The PDK used here is IHP SG13G2 with a modified .lib file: the timing, capacitance and power values were changed, while the .lef, .gds and wire RC files are unchanged. All results below are for the modified .lib, and differ from what the original PDK gives.

### src/rtl/aho_table_writer_if.sv
// Command stream into the Aho-Corasick table writer: valid/ready handshake plus opcode and operands.
// The host/loader side uses the master modport; the writer uses the slave modport.
interface aho_table_writer_if #(
  parameter int STATE_W = 8,
  parameter int CHARA_W = 4
);
  logic               cmd_valid;
  logic               cmd_ready;
  logic [1:0]         cmd_op;
  logic [STATE_W-1:0] cmd_state;
  logic [CHARA_W-1:0] cmd_chara;
  logic [STATE_W-1:0] cmd_next;

  modport master (
    output cmd_valid, cmd_op, cmd_state, cmd_chara, cmd_next,
    input  cmd_ready
  );

  modport slave (
    input  cmd_valid, cmd_op, cmd_state, cmd_chara, cmd_next,
    output cmd_ready
  );
endinterface

### src/rtl/aho_table_writer.sv
// Loads Aho-Corasick goto/failure tables from a command stream as registered one-cycle RAM writes.
// Optional zero-fill sweep on START is enabled by defining AHO_TABLE_WRITER_CLEAR_EN.
module aho_table_writer #(
  parameter int DEPTH   = 32,
  parameter int STATE_W = 8,
  parameter int CHARA_W = 4,
  parameter int ADDR_W  = 5
) (
  input  logic               clk,
  input  logic               rst,
  aho_table_writer_if.slave  cmd,
  output logic               goto_we_o,
  output logic [ADDR_W-1:0]  goto_addr_o,
  output logic [STATE_W-1:0] goto_cur_o,
  output logic [CHARA_W-1:0] goto_chara_o,
  output logic [STATE_W-1:0] goto_next_o,
  output logic               fail_we_o,
  output logic [ADDR_W-1:0]  fail_addr_o,
  output logic [STATE_W-1:0] fail_data_o,
  output logic [ADDR_W:0]    goto_count_o,
  output logic               table_valid_o,
  output logic               error_o
);

  localparam logic [1:0] OP_START = 2'b00;
  localparam logic [1:0] OP_GOTO  = 2'b01;
  localparam logic [1:0] OP_FAIL  = 2'b10;
  localparam logic [1:0] OP_END   = 2'b11;

  typedef enum logic [1:0] {
    S_IDLE  = 2'd0,
    S_LOAD  = 2'd1,
    S_CLEAR = 2'd2
  } state_t;

  state_t             state_q, state_d;
  logic [ADDR_W:0]    count_q, count_d;
  logic               valid_q, valid_d;
  logic               error_q, error_d;
  logic               goto_we_q, goto_we_d;
  logic [ADDR_W-1:0]  goto_addr_q, goto_addr_d;
  logic [STATE_W-1:0] goto_cur_q, goto_cur_d;
  logic [CHARA_W-1:0] goto_chara_q, goto_chara_d;
  logic [STATE_W-1:0] goto_next_q, goto_next_d;
  logic               fail_we_q, fail_we_d;
  logic [ADDR_W-1:0]  fail_addr_q, fail_addr_d;
  logic [STATE_W-1:0] fail_data_q, fail_data_d;
  logic               cmd_ready;
  logic               accept;
  logic               fail_in_range;

`ifdef AHO_TABLE_WRITER_CLEAR_EN
  logic [ADDR_W-1:0]  clr_addr_q, clr_addr_d;
`endif

  assign cmd_ready     = (state_q != S_CLEAR);
  assign cmd.cmd_ready = cmd_ready;
  assign accept        = cmd.cmd_valid && cmd_ready;
  assign fail_in_range = (cmd.cmd_state != '0) && (cmd.cmd_state <= STATE_W'(DEPTH));

  always_comb begin
    state_d      = state_q;
    count_d      = count_q;
    valid_d      = valid_q;
    error_d      = error_q;
    goto_we_d    = 1'b0;
    goto_addr_d  = goto_addr_q;
    goto_cur_d   = goto_cur_q;
    goto_chara_d = goto_chara_q;
    goto_next_d  = goto_next_q;
    fail_we_d    = 1'b0;
    fail_addr_d  = fail_addr_q;
    fail_data_d  = fail_data_q;
`ifdef AHO_TABLE_WRITER_CLEAR_EN
    clr_addr_d   = clr_addr_q;
`endif
    case (state_q)
      S_IDLE, S_LOAD: begin
        if (accept) begin
          case (cmd.cmd_op)
            OP_START: begin
              valid_d = 1'b0;
              error_d = 1'b0;
              count_d = '0;
`ifdef AHO_TABLE_WRITER_CLEAR_EN
              // Address 0 is written on the START edge itself so the sweep ends DEPTH cycles later.
              state_d      = S_CLEAR;
              goto_we_d    = 1'b1;
              fail_we_d    = 1'b1;
              goto_addr_d  = '0;
              fail_addr_d  = '0;
              goto_cur_d   = '0;
              goto_chara_d = '0;
              goto_next_d  = '0;
              fail_data_d  = '0;
              clr_addr_d   = ADDR_W'(1);
`else
              state_d = S_LOAD;
`endif
            end
            OP_GOTO: begin
              if (state_q == S_LOAD && count_q < (ADDR_W+1)'(DEPTH)) begin
                goto_we_d    = 1'b1;
                goto_addr_d  = count_q[ADDR_W-1:0];
                goto_cur_d   = cmd.cmd_state;
                goto_chara_d = cmd.cmd_chara;
                goto_next_d  = cmd.cmd_next;
                count_d      = count_q + (ADDR_W+1)'(1);
              end else begin
                error_d = 1'b1;
              end
            end
            OP_FAIL: begin
              if (state_q == S_LOAD && fail_in_range) begin
                fail_we_d   = 1'b1;
                fail_addr_d = ADDR_W'(cmd.cmd_state - STATE_W'(1));
                fail_data_d = cmd.cmd_next;
              end else begin
                error_d = 1'b1;
              end
            end
            default: begin
              if (state_q == S_LOAD) begin
                valid_d = 1'b1;
                state_d = S_IDLE;
              end else begin
                error_d = 1'b1;
              end
            end
          endcase
        end
      end
`ifdef AHO_TABLE_WRITER_CLEAR_EN
      S_CLEAR: begin
        // Address wraps to 0 once DEPTH-1 is written; that cycle hands over to LOAD.
        if (clr_addr_q == '0) begin
          state_d = S_LOAD;
        end else begin
          goto_we_d    = 1'b1;
          fail_we_d    = 1'b1;
          goto_addr_d  = clr_addr_q;
          fail_addr_d  = clr_addr_q;
          goto_cur_d   = '0;
          goto_chara_d = '0;
          goto_next_d  = '0;
          fail_data_d  = '0;
          clr_addr_d   = clr_addr_q + ADDR_W'(1);
        end
      end
`endif
      default: state_d = S_IDLE;
    endcase
  end

  always_ff @(posedge clk or posedge rst) begin
    if (rst) begin
      state_q      <= S_IDLE;
      count_q      <= '0;
      valid_q      <= 1'b0;
      error_q      <= 1'b0;
      goto_we_q    <= 1'b0;
      goto_addr_q  <= '0;
      goto_cur_q   <= '0;
      goto_chara_q <= '0;
      goto_next_q  <= '0;
      fail_we_q    <= 1'b0;
      fail_addr_q  <= '0;
      fail_data_q  <= '0;
    end else begin
      state_q      <= state_d;
      count_q      <= count_d;
      valid_q      <= valid_d;
      error_q      <= error_d;
      goto_we_q    <= goto_we_d;
      goto_addr_q  <= goto_addr_d;
      goto_cur_q   <= goto_cur_d;
      goto_chara_q <= goto_chara_d;
      goto_next_q  <= goto_next_d;
      fail_we_q    <= fail_we_d;
      fail_addr_q  <= fail_addr_d;
      fail_data_q  <= fail_data_d;
    end
  end

`ifdef AHO_TABLE_WRITER_CLEAR_EN
  always_ff @(posedge clk or posedge rst) begin
    if (rst) clr_addr_q <= '0;
    else     clr_addr_q <= clr_addr_d;
  end
`endif

  assign goto_we_o     = goto_we_q;
  assign goto_addr_o   = goto_addr_q;
  assign goto_cur_o    = goto_cur_q;
  assign goto_chara_o  = goto_chara_q;
  assign goto_next_o   = goto_next_q;
  assign fail_we_o     = fail_we_q;
  assign fail_addr_o   = fail_addr_q;
  assign fail_data_o   = fail_data_q;
  assign goto_count_o  = count_q;
  assign table_valid_o = valid_q;
  assign error_o       = error_q;

endmodule

### src/flat_wrapper.sv
// flat-port wrapper written by rule: the top's interface ports become plain ports
module aho_table_writer_flat 
#(
  parameter int DEPTH   = 32,
  parameter int STATE_W = 8,
  parameter int CHARA_W = 4,
  parameter int ADDR_W  = 5
)
  (clk, rst, goto_we_o, goto_addr_o, goto_cur_o, goto_chara_o, goto_next_o, fail_we_o, fail_addr_o, fail_data_o, goto_count_o, table_valid_o, error_o, cmd_cmd_valid, cmd_cmd_op, cmd_cmd_state, cmd_cmd_chara, cmd_cmd_next, cmd_cmd_ready);
  aho_table_writer_if #(.STATE_W(STATE_W), .CHARA_W(CHARA_W)) cmd_i ();
  input  logic clk;
  input  logic rst;
  output logic goto_we_o;
  output logic [ADDR_W-1:0] goto_addr_o;
  output logic [STATE_W-1:0] goto_cur_o;
  output logic [CHARA_W-1:0] goto_chara_o;
  output logic [STATE_W-1:0] goto_next_o;
  output logic fail_we_o;
  output logic [ADDR_W-1:0] fail_addr_o;
  output logic [STATE_W-1:0] fail_data_o;
  output logic [ADDR_W:0] goto_count_o;
  output logic table_valid_o;
  output logic error_o;
  input wire logic [$bits(cmd_i.cmd_valid)-1:0] cmd_cmd_valid;
  input wire logic [$bits(cmd_i.cmd_op)-1:0] cmd_cmd_op;
  input wire logic [$bits(cmd_i.cmd_state)-1:0] cmd_cmd_state;
  input wire logic [$bits(cmd_i.cmd_chara)-1:0] cmd_cmd_chara;
  input wire logic [$bits(cmd_i.cmd_next)-1:0] cmd_cmd_next;
  output wire logic [$bits(cmd_i.cmd_ready)-1:0] cmd_cmd_ready;
  assign cmd_i.cmd_valid = cmd_cmd_valid;
  assign cmd_i.cmd_op = cmd_cmd_op;
  assign cmd_i.cmd_state = cmd_cmd_state;
  assign cmd_i.cmd_chara = cmd_cmd_chara;
  assign cmd_i.cmd_next = cmd_cmd_next;
  assign cmd_cmd_ready = cmd_i.cmd_ready;
  aho_table_writer #(.DEPTH(DEPTH), .STATE_W(STATE_W), .CHARA_W(CHARA_W), .ADDR_W(ADDR_W)) u_core (.clk(clk), .rst(rst), .cmd(cmd_i), .goto_we_o(goto_we_o), .goto_addr_o(goto_addr_o), .goto_cur_o(goto_cur_o), .goto_chara_o(goto_chara_o), .goto_next_o(goto_next_o), .fail_we_o(fail_we_o), .fail_addr_o(fail_addr_o), .fail_data_o(fail_data_o), .goto_count_o(goto_count_o), .table_valid_o(table_valid_o), .error_o(error_o));
endmodule
### config.mk
export PLATFORM = ihp-sg13g2
export DESIGN_NAME = aho_table_writer_flat
export DESIGN_NICKNAME = d
export VERILOG_FILES = /design/src/rtl/aho_table_writer_if.sv /design/src/rtl/aho_table_writer.sv /design/src/flat_wrapper.sv
export SDC_FILE = /design/constraint.sdc
export NUM_CORES = 1
export LEC_CHECK = 0
export ABC_AREA = 1
export BUFFER_PORTS_ARGS = -buffer_cell sg13g2_buf_2
export CAP_MARGIN = 20
export CORE_MARGIN = 35
export CORE_UTILIZATION = 45
export DETAILED_ROUTE_END_ITERATION = 8
export HOLD_SLACK_MARGIN = 0.12
export LIB_FILES = /design/modified/sg13g2_stdcell_typ_1p20V_25C.lib
export MAX_ROUTING_LAYER = Metal4
export PLACE_DENSITY_LB_ADDON = 0.05
export SETUP_SLACK_MARGIN = 0.15
export SLEW_MARGIN = 0
export SYNTH_ARGS = -nofsm -noshare
export SYNTH_HDL_FRONTEND = slang
export SYNTH_SLANG_ARGS = --single-unit
### constraint.sdc
create_clock -name clk -period 1.5 [get_ports clk]
set_input_delay 0.375 -clock clk [delete_from_list [all_inputs] [get_ports clk]]
set_output_delay 0.375 -clock clk [all_outputs]
set_load 0.01 [all_outputs]
### ihp-sg13g2_excerpts/config.mk
# Some lines of ihp-sg13g2/config.mk
# A value set with ?= is a default, which the design's own settings replace.
export DONT_USE_CELLS += \
sg13g2_lgcp_1 \
sg13g2_sighold \
sg13g2_slgcp_1 \
sg13g2_dfrbp_2
export MIN_ROUTING_LAYER    ?= Metal2
export MAX_ROUTING_LAYER    ?= Metal5
### ihp-sg13g2_excerpts/tech.lef
# Some lines of ihp-sg13g2/lef/sg13g2_tech.lef
LAYER Metal2
  TYPE ROUTING ;
  DIRECTION VERTICAL ;
  PITCH 0.48 ;
  WIDTH 0.20 ;
END Metal2
LAYER Metal3
  TYPE ROUTING ;
  DIRECTION HORIZONTAL ;
  PITCH 0.42 ;
  WIDTH 0.20 ;
END Metal3
LAYER Metal4
  TYPE ROUTING ;
  DIRECTION VERTICAL ;
  PITCH 0.48 ;
  WIDTH 0.20 ;
END Metal4
LAYER Metal5
  TYPE ROUTING ;
  DIRECTION HORIZONTAL ;
  PITCH 0.42 ;
  WIDTH 0.20 ;
END Metal5
# Some lines of ihp-sg13g2/lef/sg13g2_stdcell.lef
SITE CoreSite
  CLASS CORE ;
  SIZE 0.48 BY 3.78 ;
END CoreSite
### ihp-sg13g2_excerpts/setRC.tcl
# Some lines of ihp-sg13g2/setRC.tcl
# kohm/um and pF/um, for estimates until the routed wires are extracted.
set_layer_rc -layer Metal2 -resistance 2.53519E-03 -capacitance 1.69121E-04
set_layer_rc -layer Metal3 -resistance 1.54329E-03 -capacitance 1.82832E-04
set_layer_rc -layer Metal4 -resistance 6.31424E-04 -capacitance 1.66454E-04
set_layer_rc -layer Metal5 -resistance 6.84051E-04 -capacitance 8.57431E-05
set_wire_rc -signal -resistance 2.07259E-03 -capacitance 1.73072E-04
set_wire_rc -clock -resistance 2.48603E-03 -capacitance 1.44812E-04
### ihp-sg13g2_excerpts/modified/cells.lib
/* Modified .lib (not the original IHP SG13G2 values) */
/* An excerpt, not the whole library; the values are the modified ones that the flow read. Cells:
   for some kinds of gate, the type with the most total area after synthesis (run 1). Some cells of
   the worst setup path after layout (run 1) are included. Delay tables are given for some arcs of
   that path, cut to the rows and columns near its slews and loads. The other tables are samples,
   cut to their first index points. Everything else is left out. */
/* /design/modified/sg13g2_stdcell_typ_1p20V_25C.lib (modified) */
library (sg13g2_stdcell_typ_1p20V_25C) {
  delay_model : table_lookup;
  capacitive_load_unit (1,pf);
  leakage_power_unit : "1pW";
  time_unit : "1ns";
  voltage_unit : "1V";
  nom_voltage : 1.2;
  power_lut_template (POWER_7x7ds1) {
    variable_1 : input_transition_time;
    variable_2 : total_output_net_capacitance;
  }
  lu_table_template (TIMING_DELAY_7x7ds1) {
    variable_1 : input_net_transition;
    variable_2 : total_output_net_capacitance;
  }
  power_lut_template (passive_POWER_7x1ds1) {
    variable_1 : input_transition_time;
  }
  cell (sg13g2_a21oi_1) {
    area : 9.072;
    cell_leakage_power : 198.045;
    pin (Y) {
      direction : "output";
      function : "!((A1*A2)+B1)";
      max_capacitance : 0.3;
      timing () {
        related_pin : "A1";
        timing_sense : negative_unate;
        timing_type : combinational;
        cell_rise (TIMING_DELAY_7x7ds1) {
          index_1 ("0.0186, 0.0966");
          index_2 ("0.001, 0.0234, 0.039");
          values ( \
            "0.0497248, 0.189425, 0.28486", \
            "0.0770067, 0.223832, 0.319716" \
          );
        }
      }
    }
    pin (A1) {
      direction : "input";
      capacitance : 0.00322489;
    }
    pin (A2) {
      direction : "input";
      capacitance : 0.00326295;
    }
    pin (B1) {
      direction : "input";
      capacitance : 0.00307977;
    }
  }
  cell (sg13g2_buf_1) {
    area : 7.2576;
    cell_leakage_power : 143.412;
    pin (X) {
      direction : "output";
      function : "A";
      max_capacitance : 0.3;
      timing () {
        related_pin : "A";
        timing_sense : positive_unate;
        timing_type : combinational;
        cell_rise (TIMING_DELAY_7x7ds1) {
          index_1 ("0.0186, 0.0966");
          index_2 ("0.0234, 0.039");
          values ( \
            "0.12454, 0.171602", \
            "0.161166, 0.208305" \
          );
        }
      }
    }
    pin (A) {
      direction : "input";
      capacitance : 0.00176544;
    }
  }
  cell (sg13g2_dfrbpq_1) {
    area : 48.9888;
    cell_leakage_power : 883.193;
    pin (Q) {
      direction : "output";
      function : "IQ";
      max_capacitance : 0.3;
      timing () {
        related_pin : "CLK";
        timing_sense : non_unate;
        timing_type : rising_edge;
        cell_rise (TIMING_DELAY_7x7ds1) {
          index_1 ("0.0186, 0.0966, 0.174");
          index_2 ("0.001, 0.0234, 0.039");
          values ( \
            "0.143807, 0.203832, 0.243682", \
            "0.178372, 0.238926, 0.278883", \
            "0.201988, 0.26243, 0.302377" \
          );
        }
      }
    }
    pin (CLK) {
      direction : "input";
      capacitance : 0.00304665;
      internal_power () {
        rise_power (passive_POWER_7x1ds1) {
          index_1 ("0.0186, 0.0966, 0.174");
          values ( \
            "0.00784323, 0.00756895, 0.0075877" \
          );
        }
      }
    }
    pin (D) {
      direction : "input";
      capacitance : 0.00156158;
    }
    pin (RESET_B) {
      direction : "input";
      capacitance : 0.00559533;
    }
    ff (IQ,IQN) {
      clear : "RESET_B'";
      clocked_on : "CLK";
      next_state : "D";
    }
  }
  cell (sg13g2_inv_1) {
    area : 5.4432;
    cell_leakage_power : 108.996;
    pin (Y) {
      direction : "output";
      function : "!(A)";
      max_capacitance : 0.3;
    }
    pin (A) {
      direction : "input";
      capacitance : 0.00243733;
    }
  }
  cell (sg13g2_inv_4) {
    area : 10.8864;
    pin (Y) {
      direction : "output";
      function : "!(A)";
      max_capacitance : 1.2;
      timing () {
        related_pin : "A";
        timing_sense : negative_unate;
        timing_type : combinational;
        cell_rise (TIMING_DELAY_7x7ds1) {
          index_1 ("0.0186, 0.0966");
          index_2 ("0.001, 0.0936, 0.156");
          values ( \
            "0.0175455, 0.0886301, 0.134207", \
            "0.0326193, 0.133165, 0.180506" \
          );
        }
      }
    }
    pin (A) {
      direction : "input";
      capacitance : 0.00953793;
    }
  }
  cell (sg13g2_mux2_1) {
    area : 18.144;
    cell_leakage_power : 529.629;
    pin (X) {
      direction : "output";
      function : "(!S*A0)+(S*A1)";
      max_capacitance : 0.3;
      timing () {
        related_pin : "A0";
        timing_sense : positive_unate;
        timing_type : combinational;
        cell_rise (TIMING_DELAY_7x7ds1) {
          index_1 ("0.0186, 0.0966");
          index_2 ("0.001, 0.0234, 0.039");
          values ( \
            "0.108867, 0.206182, 0.267351", \
            "0.157805, 0.255578, 0.31688" \
          );
        }
      }
      internal_power () {
        related_pin : "S";
        rise_power (POWER_7x7ds1) {
          index_1 ("0.0186, 0.0966");
          index_2 ("0.001, 0.0234, 0.039");
          values ( \
            "0.00907677, 0.00945737, 0.00948487", \
            "0.00898543, 0.00934673, 0.00940513" \
          );
        }
      }
    }
    pin (A0) {
      direction : "input";
      capacitance : 0.00308641;
    }
    pin (A1) {
      direction : "input";
      capacitance : 0.00320192;
    }
    pin (S) {
      direction : "input";
      capacitance : 0.00560584;
    }
  }
  cell (sg13g2_nand2_1) {
    area : 7.2576;
    cell_leakage_power : 99.9321;
    pin (Y) {
      direction : "output";
      function : "!(A*B)";
      max_capacitance : 0.3;
      timing () {
        related_pin : "A";
        timing_sense : negative_unate;
        timing_type : combinational;
        cell_rise (TIMING_DELAY_7x7ds1) {
          index_1 ("0.0186, 0.0966, 0.174, 0.3294");
          index_2 ("0.001, 0.0234");
          values ( \
            "0.0231724, 0.0885975", \
            "0.0445797, 0.132103", \
            "0.0552629, 0.166574", \
            "0.0686816, 0.219999" \
          );
        }
      }
      internal_power () {
        related_pin : "B";
        rise_power (POWER_7x7ds1) {
          index_1 ("0.0186, 0.0966, 0.174");
          index_2 ("0.001, 0.0234");
          values ( \
            "0.0012468, 0.0013411", \
            "0.00114929, 0.00125409", \
            "0.00122365, 0.00121467" \
          );
        }
      }
    }
    pin (A) {
      direction : "input";
      capacitance : 0.00259734;
    }
    pin (B) {
      direction : "input";
      capacitance : 0.00268031;
    }
  }
  cell (sg13g2_nand3_1) {
    area : 9.072;
    pin (Y) {
      direction : "output";
      function : "!(A*B*C)";
      max_capacitance : 0.3;
      timing () {
        related_pin : "A";
        timing_sense : negative_unate;
        timing_type : combinational;
        cell_rise (TIMING_DELAY_7x7ds1) {
          index_1 ("0.0186, 0.0966");
          index_2 ("0.001, 0.0234");
          values ( \
            "0.026131, 0.0911749", \
            "0.0502801, 0.135015" \
          );
        }
        cell_fall (TIMING_DELAY_7x7ds1) {
          index_1 ("0.0186, 0.0966");
          index_2 ("0.001, 0.0234");
          values ( \
            "0.0448082, 0.183848", \
            "0.070809, 0.221423" \
          );
        }
      }
      timing () {
        related_pin : "C";
        timing_sense : negative_unate;
        timing_type : combinational;
        cell_fall (TIMING_DELAY_7x7ds1) {
          index_1 ("0.0186, 0.0966");
          index_2 ("0.001, 0.0234, 0.039");
          values ( \
            "0.0582941, 0.196363, 0.291152", \
            "0.0845508, 0.228238, 0.323535" \
          );
        }
      }
    }
    pin (A) {
      direction : "input";
      capacitance : 0.00259179;
    }
    pin (B) {
      direction : "input";
      capacitance : 0.00270854;
    }
    pin (C) {
      direction : "input";
      capacitance : 0.00268125;
    }
  }
  cell (sg13g2_nor2_1) {
    area : 7.2576;
    cell_leakage_power : 161.701;
    pin (Y) {
      direction : "output";
      function : "!(A+B)";
      max_capacitance : 0.3;
      timing () {
        related_pin : "A";
        timing_sense : negative_unate;
        timing_type : combinational;
        cell_rise (TIMING_DELAY_7x7ds1) {
          index_1 ("0.0186, 0.0966, 0.174");
          index_2 ("0.001, 0.0234, 0.039");
          values ( \
            "0.0679556, 0.280126, 0.425568", \
            "0.106289, 0.330545, 0.476476", \
            "0.127118, 0.374538, 0.52233" \
          );
        }
      }
    }
    pin (A) {
      direction : "input";
      capacitance : 0.00301027;
    }
    pin (B) {
      direction : "input";
      capacitance : 0.00288987;
    }
  }
  cell (sg13g2_o21ai_1) {
    area : 9.072;
    cell_leakage_power : 192.493;
    pin (Y) {
      direction : "output";
      function : "!((A1+A2)*B1)";
      max_capacitance : 0.3;
      timing () {
        related_pin : "A1";
        timing_sense : negative_unate;
        timing_type : combinational;
        cell_rise (TIMING_DELAY_7x7ds1) {
          index_1 ("0.0186, 0.0966, 0.174");
          index_2 ("0.001, 0.0234");
          values ( \
            "0.104273, 0.348858", \
            "0.148743, 0.39941", \
            "0.177659, 0.442673" \
          );
        }
      }
    }
    pin (A1) {
      direction : "input";
      capacitance : 0.00377614;
    }
    pin (A2) {
      direction : "input";
      capacitance : 0.00374147;
    }
    pin (B1) {
      direction : "input";
      capacitance : 0.00359479;
    }
  }
  cell (sg13g2_tiehi) {
    area : 7.2576;
    cell_leakage_power : 132.971;
    pin (L_HI) {
      direction : "output";
      function : "1";
    }
  }
}
# results with the modified .lib
# Use of the excerpt's cells after synthesis (run 1)
# synth_cells_by_type
lib_cell	count	area_um2
dfrbpq_1	49	2400.5
nand2_1	53	384.7
mux2_1	12	217.7
nand3_1	15	136.1
o21ai_1	15	136.1
inv_1	24	130.6
buf_1	7	50.8
a21oi_1	5	45.4
inv_4	3	32.7
nor2_1	1	7.3
tiehi	1	7.3
types not in the excerpt (9)	45	500.8
all cells	230	4049.7

# Cell delays on the worst setup path of the routed design (run 1)
# Extracted parasitics: loads include the wires, and delays are computed at the effective capacitance, not at the whole load.
# layout_path_start
kind	input -> register
input_arrival_ns	0.3750
# layout_arcs
lib_cell	pins	edges	input_wire_delay_ns	input_slew_ns	load_pF	cell_delay_ns
buf_2	A->X	fall->fall	0.0001	0.0002	0.0154	0.0773
inv_4	A->Y	fall->rise	0.0003	0.0378	0.0089	0.0279
nand3_1	C->Y	rise->fall	0.0001	0.0209	0.0131	0.1339
inv_2	A->Y	fall->rise	0.0001	0.1302	0.0145	0.0709
nand3_1	A->Y	rise->fall	0.0002	0.0566	0.0106	0.1191
nand2_1	A->Y	fall->rise	0.0001	0.1140	0.0086	0.0786
nand2_2	A->Y	rise->fall	0.0001	0.0615	0.0136	0.0714
nand3_1	A->Y	fall->rise	0.0002	0.0581	0.0055	0.0535
buf_1	A->X	rise->rise	0.0000	0.0527	0.0335	0.1707
nand2_1	A->Y	rise->fall	0.0004	0.1533	0.0047	0.0855
nand2_1	A->Y	fall->rise	0.0000	0.0618	0.0021	0.0387
# layout_capture
arrival_time_ns	1.3042
required_time_ns	1.6363
slack_ns	0.3321

# results with the modified .lib
==> results.ini, run 1 <==
[placed_design]
portBuffers = 72
dp.cells = 320
globalplace.congestion = 0.637
dp_hpwl_mm = 7.60

[synthesis]
synth_top_area_cell = dfrbpq_1
synth_top_cell_area_share = 0.593
synth_cells = 230
synth_mux_area_frac = 0.0538
synth_area_per_cell_sq_um = 17.6
ys_warn_count = 1
synthSimpleGateAreaFrac = 0.230
synth_comb_area_leader = simple AND/OR/NAND/NOR gates
ys_top_cells_by_area = dfrbpq_1 (59%), nand2_1 (9.5%), mux2_1 (5.4%), nand2_2 (5.1%), nand4_1 (4.3%)
yosysSeqAreaShare = 0.593
syn_area_sq_mm = 0.00405
ys_ff_latch = 49
synth_cell_type_count = 20
synth.net_count = 255
synth_compound_area_frac = 0.0479
yosys.area_share.xor_xnor = 0

[clock_tree]
numCtsBuffers = 9
cts_sinks = 49
cts_hold_buf = 0
cts_root_buffer = buf_4
clockBufferDepth = 2
postCtsSetupBuffers = 0
cts_tree = done
cts_resized = 0
clk_pin_slew_ps = 50
htreeDepth = 3
clock_latency_ps = 250

[power_and_ir_drop]
internal-power_w = 0.00193
comb_power_share = 0.189
total_power_w = 0.00262
p_switching_w = 0.000688
power_density_mw_per_mm2 = 519
swShare = 0.263
irDropWorstVdd_mv = 4.97
p_leak_nw = 508
seq_power_share = 0.614
pwr-share-clk = 0.197

[floorplanning]
start_util = 0.472
rows = 24
die_w_microns = 165
core-area_sq_mm = 0.00858
tapCellCount = 0
die_area_sq_mm = 0.0272
die_h_microns = 165
io_pins = 74

[grt]
first_global_vias = 1893
grt_overflow = 0
grt_pass1_wl_mm = 13.1
antenna_found_initial = 0
grt_max_degree = 9
grt.total_usage = 0.0630

[detailed_routing]
vias = 1802
wl_metal3_mm = 3.83
drc = 0
routed_wl_mm = 9.05
detail_route.wl_per_cell_microns = 26.9
drt_pre_antenna_iters = 4
wl_metal2_mm = 5.17
dr.first_iter.drc_count = 100
viasPerCell = 5.36
ant_nets = 0
wl_metal4_microns = 50

[status]
outcome = finished clean

[final_layout]
final_util = 0.588
drive_gt1_frac = 0.348
syn_to_final_growth_pct = 24.5
regArea_sq_mm = 0.00240
multi_input_area_sq_mm = 0.00134
nFillCells = 480
diodes = 0
final_nets = 356
layout.cells.non_filler = 336
final_common_cell = buf_2
final_cell_mix = buf_2 (76), nand2_1 (53), dfrbpq_1 (49)

[timing]
final_hold_viol_count = 0
max_freq_mhz = 856
setup-tns-final_ps = 0
slew_violations = 0
slew-limit-headroom = 0.908
clock-skew-final_ps = 3.88
period_needed_ps = 1170
rsz0062_at_grt = no
setup_viol = 0
fanout_violations = 0
min_period_over_period = 0.779
tightest_slew_ps = 230

[setup_path]
slowest_delay_ps = 170
crit_path_max_fanout = 7
cp-start-kind = primary input
slowest_stage = buf_1
cp_cell_sequence = buf_2 > inv_4 > nand3_1 > inv_2 > nand3_1 > nand2_1 > nand2_2 > nand3_1 > buf_1 > nand2_1 > nand2_1
endpoint_kind = register
path_class = in2reg
worstPathArrival_ps = 1300
rr_worst_depth = 9
crit_required_ps = 1640

[min_path]
hold_class = reg2reg
worstHoldPathCells = 2

[job]
cap_violations = 0

[power groups by stage]
stage                     clock network [W]  registers [W]  logic, W
after CTS                          0.000534        0.00161  0.000524
after detailed placement                  0        0.00163  0.000521
final                              0.000515        0.00161  0.000494
after floorplan                           0        0.00168  0.000196
after global routing               0.000585        0.00163  0.000573
after global placement                    0        0.00163  0.000518
[logic make-up (layout without fill, tap and decap cells)]
logic type | count (synthesis) | in the layout
mux | 12 | 12
simple gates | 106 | 106
compound gates | 21 | 21
flops | 49 | 49
buf+inv | 41 | 147
other cells | 1 | 1
[cell type report]
class / count / area share
inverters: 29 / 0.0356
tie cells: 1 / 0.00144
repair buffers: 102 / 0.174
multi-input cells: 139 / 0.266
flip-flops and latches: 49 / 0.476
clock buffers: 16 / 0.0461
[layer usage]
| layer | up-vias | part of all wire | global-route usage |
|---|---|---|---|
| Metal5 | - | 0 | - |
| Metal1 | 992 | - | - |
| Metal3 | 16 | 0.42 | 0.0700 |
| Metal4 | 0 | 0.0055 | 0 |
| Metal2 | 794 | 0.57 | 0.117 |
[worst max-delay path: cells and delay by family]
family | cells | cell delay, ps
simple gates | 7 | 580
buf+inv | 4 | 350
[final timing paths]
check	startpoint	slack (ps)	to
max	cmd_cmd_state[2]	330	u_core.fail_data_o[6]
min	u_core.fail_data_o[2]	270	u_core.fail_data_o[2]
max reg2reg	u_core.goto_count_o[5]	450	u_core.goto_addr_o[1]
min reg2reg	u_core.fail_data_o[2]	270	u_core.fail_data_o[2]
max in group asynchronous	rst	670	u_core.goto_next_o[6]
min in group asynchronous	rst	530	u_core.fail_addr_o[4]
[registers in the layout (all words and copies together), names as in the netlist, 4 cells and up]
name                 flops
u_core.goto_next_o       8
u_core.goto_chara_o      4
u_core.goto_count_o      6
u_core.fail_data_o       8
u_core.goto_addr_o       5
u_core.fail_addr_o       5
u_core.goto_cur_o        8
[Yosys cell counts (all sizes together)]
| cell type | instances |
|---|---|
| nand2 | 72 |
| dfrbpq | 49 |
| inv | 29 |
| nand4 | 16 |
| nand3 | 15 |
| o21ai | 15 |
| buf | 12 |
| mux2 | 12 |
| a21oi | 5 |
| a21o | 1 |
| nand2b | 1 |
| nand3b | 1 |
| nor2 | 1 |
| tiehi | 1 |
[through the flow]
step	worst slack, ps	hold WS [ps]	cell area [sq um]
floorplan	284	272	4050
global placement	150	255	4810
detailed placement	90.3	258	4810
CTS	347	272	5040
global route	239	283	5040
finish	332	269	5040
No activity file was read; power rests on OpenSTA's default activity.
==> inputs of run 2 (changes only) <==
Clock period 1.5 ns to 1.2 ns, I/O delays scaled along.
# results with the modified .lib
==> run 2 against run 1 <==
  * Clock skew is 1.3 ps higher
  * Utilization rose by 2.4 points
  * Critical endpoint is now u_core.fail_addr_o[2]
  * Sequential cell count unchanged
  * Clock power increased by 26%
  * Routed wire length up 1.8%
  * Non-clock buffer count is 15 higher
  * Global-route usage hardly changed
  * Sequential power grew 25%
  * Combinational power rose by 28%
  * Die area is the same
  * Setup slack lost 130 ps
  * Critical path depth down 1
==> results.ini, run 2 (synthesis gave the netlist of run 1 again) <==
[detailed_routing]
drt_pre_antenna_iters = 4  ; unchanged
drc = 0  ; unchanged
routed_wl_mm = 9.21  ; +1.8%
ant_nets = 0  ; unchanged
detail_route.wl_per_cell_microns = 26.2  ; -2.5%
dr.first_iter.drc_count = 74  ; -26%
vias = 1868  ; +3.7%
viasPerCell = 5.32  ; -0.77%

[timing]
max_freq_mhz = 998
rsz0062_at_grt = yes
slew-limit-headroom = 0.919  ; +0.0110
period_needed_ps = 1000
setup_viol = 0  ; unchanged
clock-skew-final_ps = 5.21  ; +1.33 ps
setup-tns-final_ps = 0  ; unchanged
slew_violations = 0  ; unchanged
fin_ws_ps = 198  ; -134 ps
fanout_violations = 0  ; unchanged
min_period_over_period = 0.835
final_hold_viol_count = 0  ; unchanged
tightest_slew_ps = 202  ; -27.6 ps

[clock_tree]
htreeDepth = 3  ; unchanged
cts_root_buffer = buf_4
cts_tree = done
clk_pin_slew_ps = 50  ; about the same
clockBufferDepth = 2  ; unchanged
numCtsBuffers = 9  ; unchanged
cts_hold_buf = 0  ; unchanged
cts_sinks = 49  ; unchanged
clock_latency_ps = 250  ; about the same

[placed_design]
dpl_cell_area_sq_mm = 0.00493  ; +2.5%
portBuffers = 72  ; unchanged
place_ws_ps = -32.4  ; -123 ps
dp_hpwl_mm = 7.77  ; +2.2%
globalplace.congestion = 0.683  ; +7.3%

[final_layout]
final_common_cell = buf_2
final_nets = 371  ; +4.2%
final_cell_mix = buf_2 (84), nand2_1 (49), dfrbpq_1 (48)
syn_to_final_growth_pct = 29.5
drive_gt1_frac = 0.387  ; +0.0393
diodes = 0  ; unchanged
design_area_sq_mm = 0.00524  ; +4.0%

[min_path]
worst_hold_startpoint = cmd_cmd_next[2]
hold_class = in2reg
worstHoldEndpoint = u_core.fail_data_o[2]
worstHoldPathCells = 3  ; +1

[floorplanning]
die_area_sq_mm = 0.0272  ; unchanged
core-area_sq_mm = 0.00858  ; unchanged
tapCellCount = 0  ; unchanged
start_util = 0.472  ; unchanged
rows = 24  ; unchanged
die_w_microns = 165  ; unchanged
die_h_microns = 165  ; unchanged
io_pins = 74  ; unchanged

[setup_path]
path_delay_family = simple AND/OR/NAND/NOR gates
path_class = in2reg
r2r_slack_ps = 250  ; -200 ps
path_buf_inv = 4  ; unchanged
slowest_stage = buf_2
crit_required_ps = 1340  ; -300 ps
crit_path_max_fanout = 5  ; -2
r2r_start = u_core.state_q[0]
cp-start-kind = primary input
worstPathArrival_ps = 1140  ; -160 ps
cp_cell_sequence = buf_2 > inv_8 > nand3_1 > inv_2 > nand4_1 > nand2_2 > nand3_1 > buf_2 > nand2_1 > nand2_1
rr_worst_depth = 8  ; -1
r2r-end = u_core.fail_addr_o[2]
slowest_delay_ps = 160  ; about the same
endpoint_kind = register

[grt]
grt_max_degree = 9  ; unchanged
grt_pass1_wl_mm = 13.1  ; +0.44%
first_global_vias = 1968  ; +4.0%
grt.total_usage = 0.0631  ; +0.000102
antenna_found_initial = 0  ; unchanged
grt_overflow = 0  ; unchanged

[power_and_ir_drop]
power_density_mw_per_mm2 = 628  ; +21%
irDropWorstVdd_mv = 4.46  ; -10%
p_leak_nw = 489  ; -3.8%

[status]
outcome = finished clean

[job]
cap_violations = 0  ; unchanged

## run 2: cell count changes in the layout (fill, tap and decap cells not counted)
cell and change:
buf_2 +8, nand2_2 +4, dfrbpq_2 +1, inv_2 +1
inv_1 -1, buf_1 +2, inv_4 -1, inv_8 +1
buf_8 +2, buf_4 +3, nand2_1 -4, dfrbpq_1 -1
## run 2: worst max path at each step
stage,start,endpoint,slack [ps],depth (start not counted)
3_3_place_gp,cmd_cmd_state[0],u_core.fail_data_o[3],-20,9
5_1_grt,cmd_cmd_state[0],u_core.fail_addr_o[3],110,10
4_1_cts,u_core.state_q[0],u_core.fail_data_o[4],160,7
2_1_floorplan,cmd_cmd_state[0],u_core.fail_data_o[0],70,9
6_report,cmd_cmd_state[0],u_core.fail_addr_o[2],200,10
3_5_place_dp,cmd_cmd_state[0],u_core.fail_addr_o[3],-30,10
## run 2: worst reg2reg max path, stage delays in order (launching register included)
cell and delay, ps:
dfrbpq_2 200, nand2_2 50, inv_2 30, nand4_1 90, inv_1 90, nand3_1 150
buf_2 160, nand2_1 40, nand2_1 40
## run 2: power by group
group | total (W) | internal [W] | switching (W)
Combinational | 0.000633 | 0.000252 | 0.000381
Clock | 0.000648 | 0.000267 | 0.000381
Sequential | 0.00201 | 0.00190 | 0.000110
Total | 0.00330 | 0.00242 | 0.000873
## run 2: per-layer routing
layer,wire length [microns],GRT usage,vias up
Metal1,-,-,1024
Metal2,4950,0.110,828
Metal3,4230,0.0758,16
Metal4,31,0,0
Metal5,0,-,-
## run 2: area by class of cell
type / count / area (sq um)
fillers: 479 / 3330
flip-flops and latches: 49 / 2400
multi-input cells: 139 / 1360
repair buffers: 117 / 1060
clock buffers: 16 / 232
inverters: 29 / 189
tie cells: 1 / 7.26
## run 2: what timing repair did
action,4_1_cts,5_1_grt
gates resized for setup,0,18
setup endpoints to repair,0,35
hold endpoints to repair,0,0
setup buffers,0,1
## run 2: stage by stage
stage	hold WS, ps	std cells	util	total power, W
5_1_grt	215	351	0.611	0.00351
4_1_cts	229	350	0.602	0.00335
3_3_place_gp	259	334	0.575	0.00269
6_report	240	351	0.611	0.00330
3_5_place_dp	260	334	0.575	0.00270
2_1_floorplan	272	230	-	0.00235
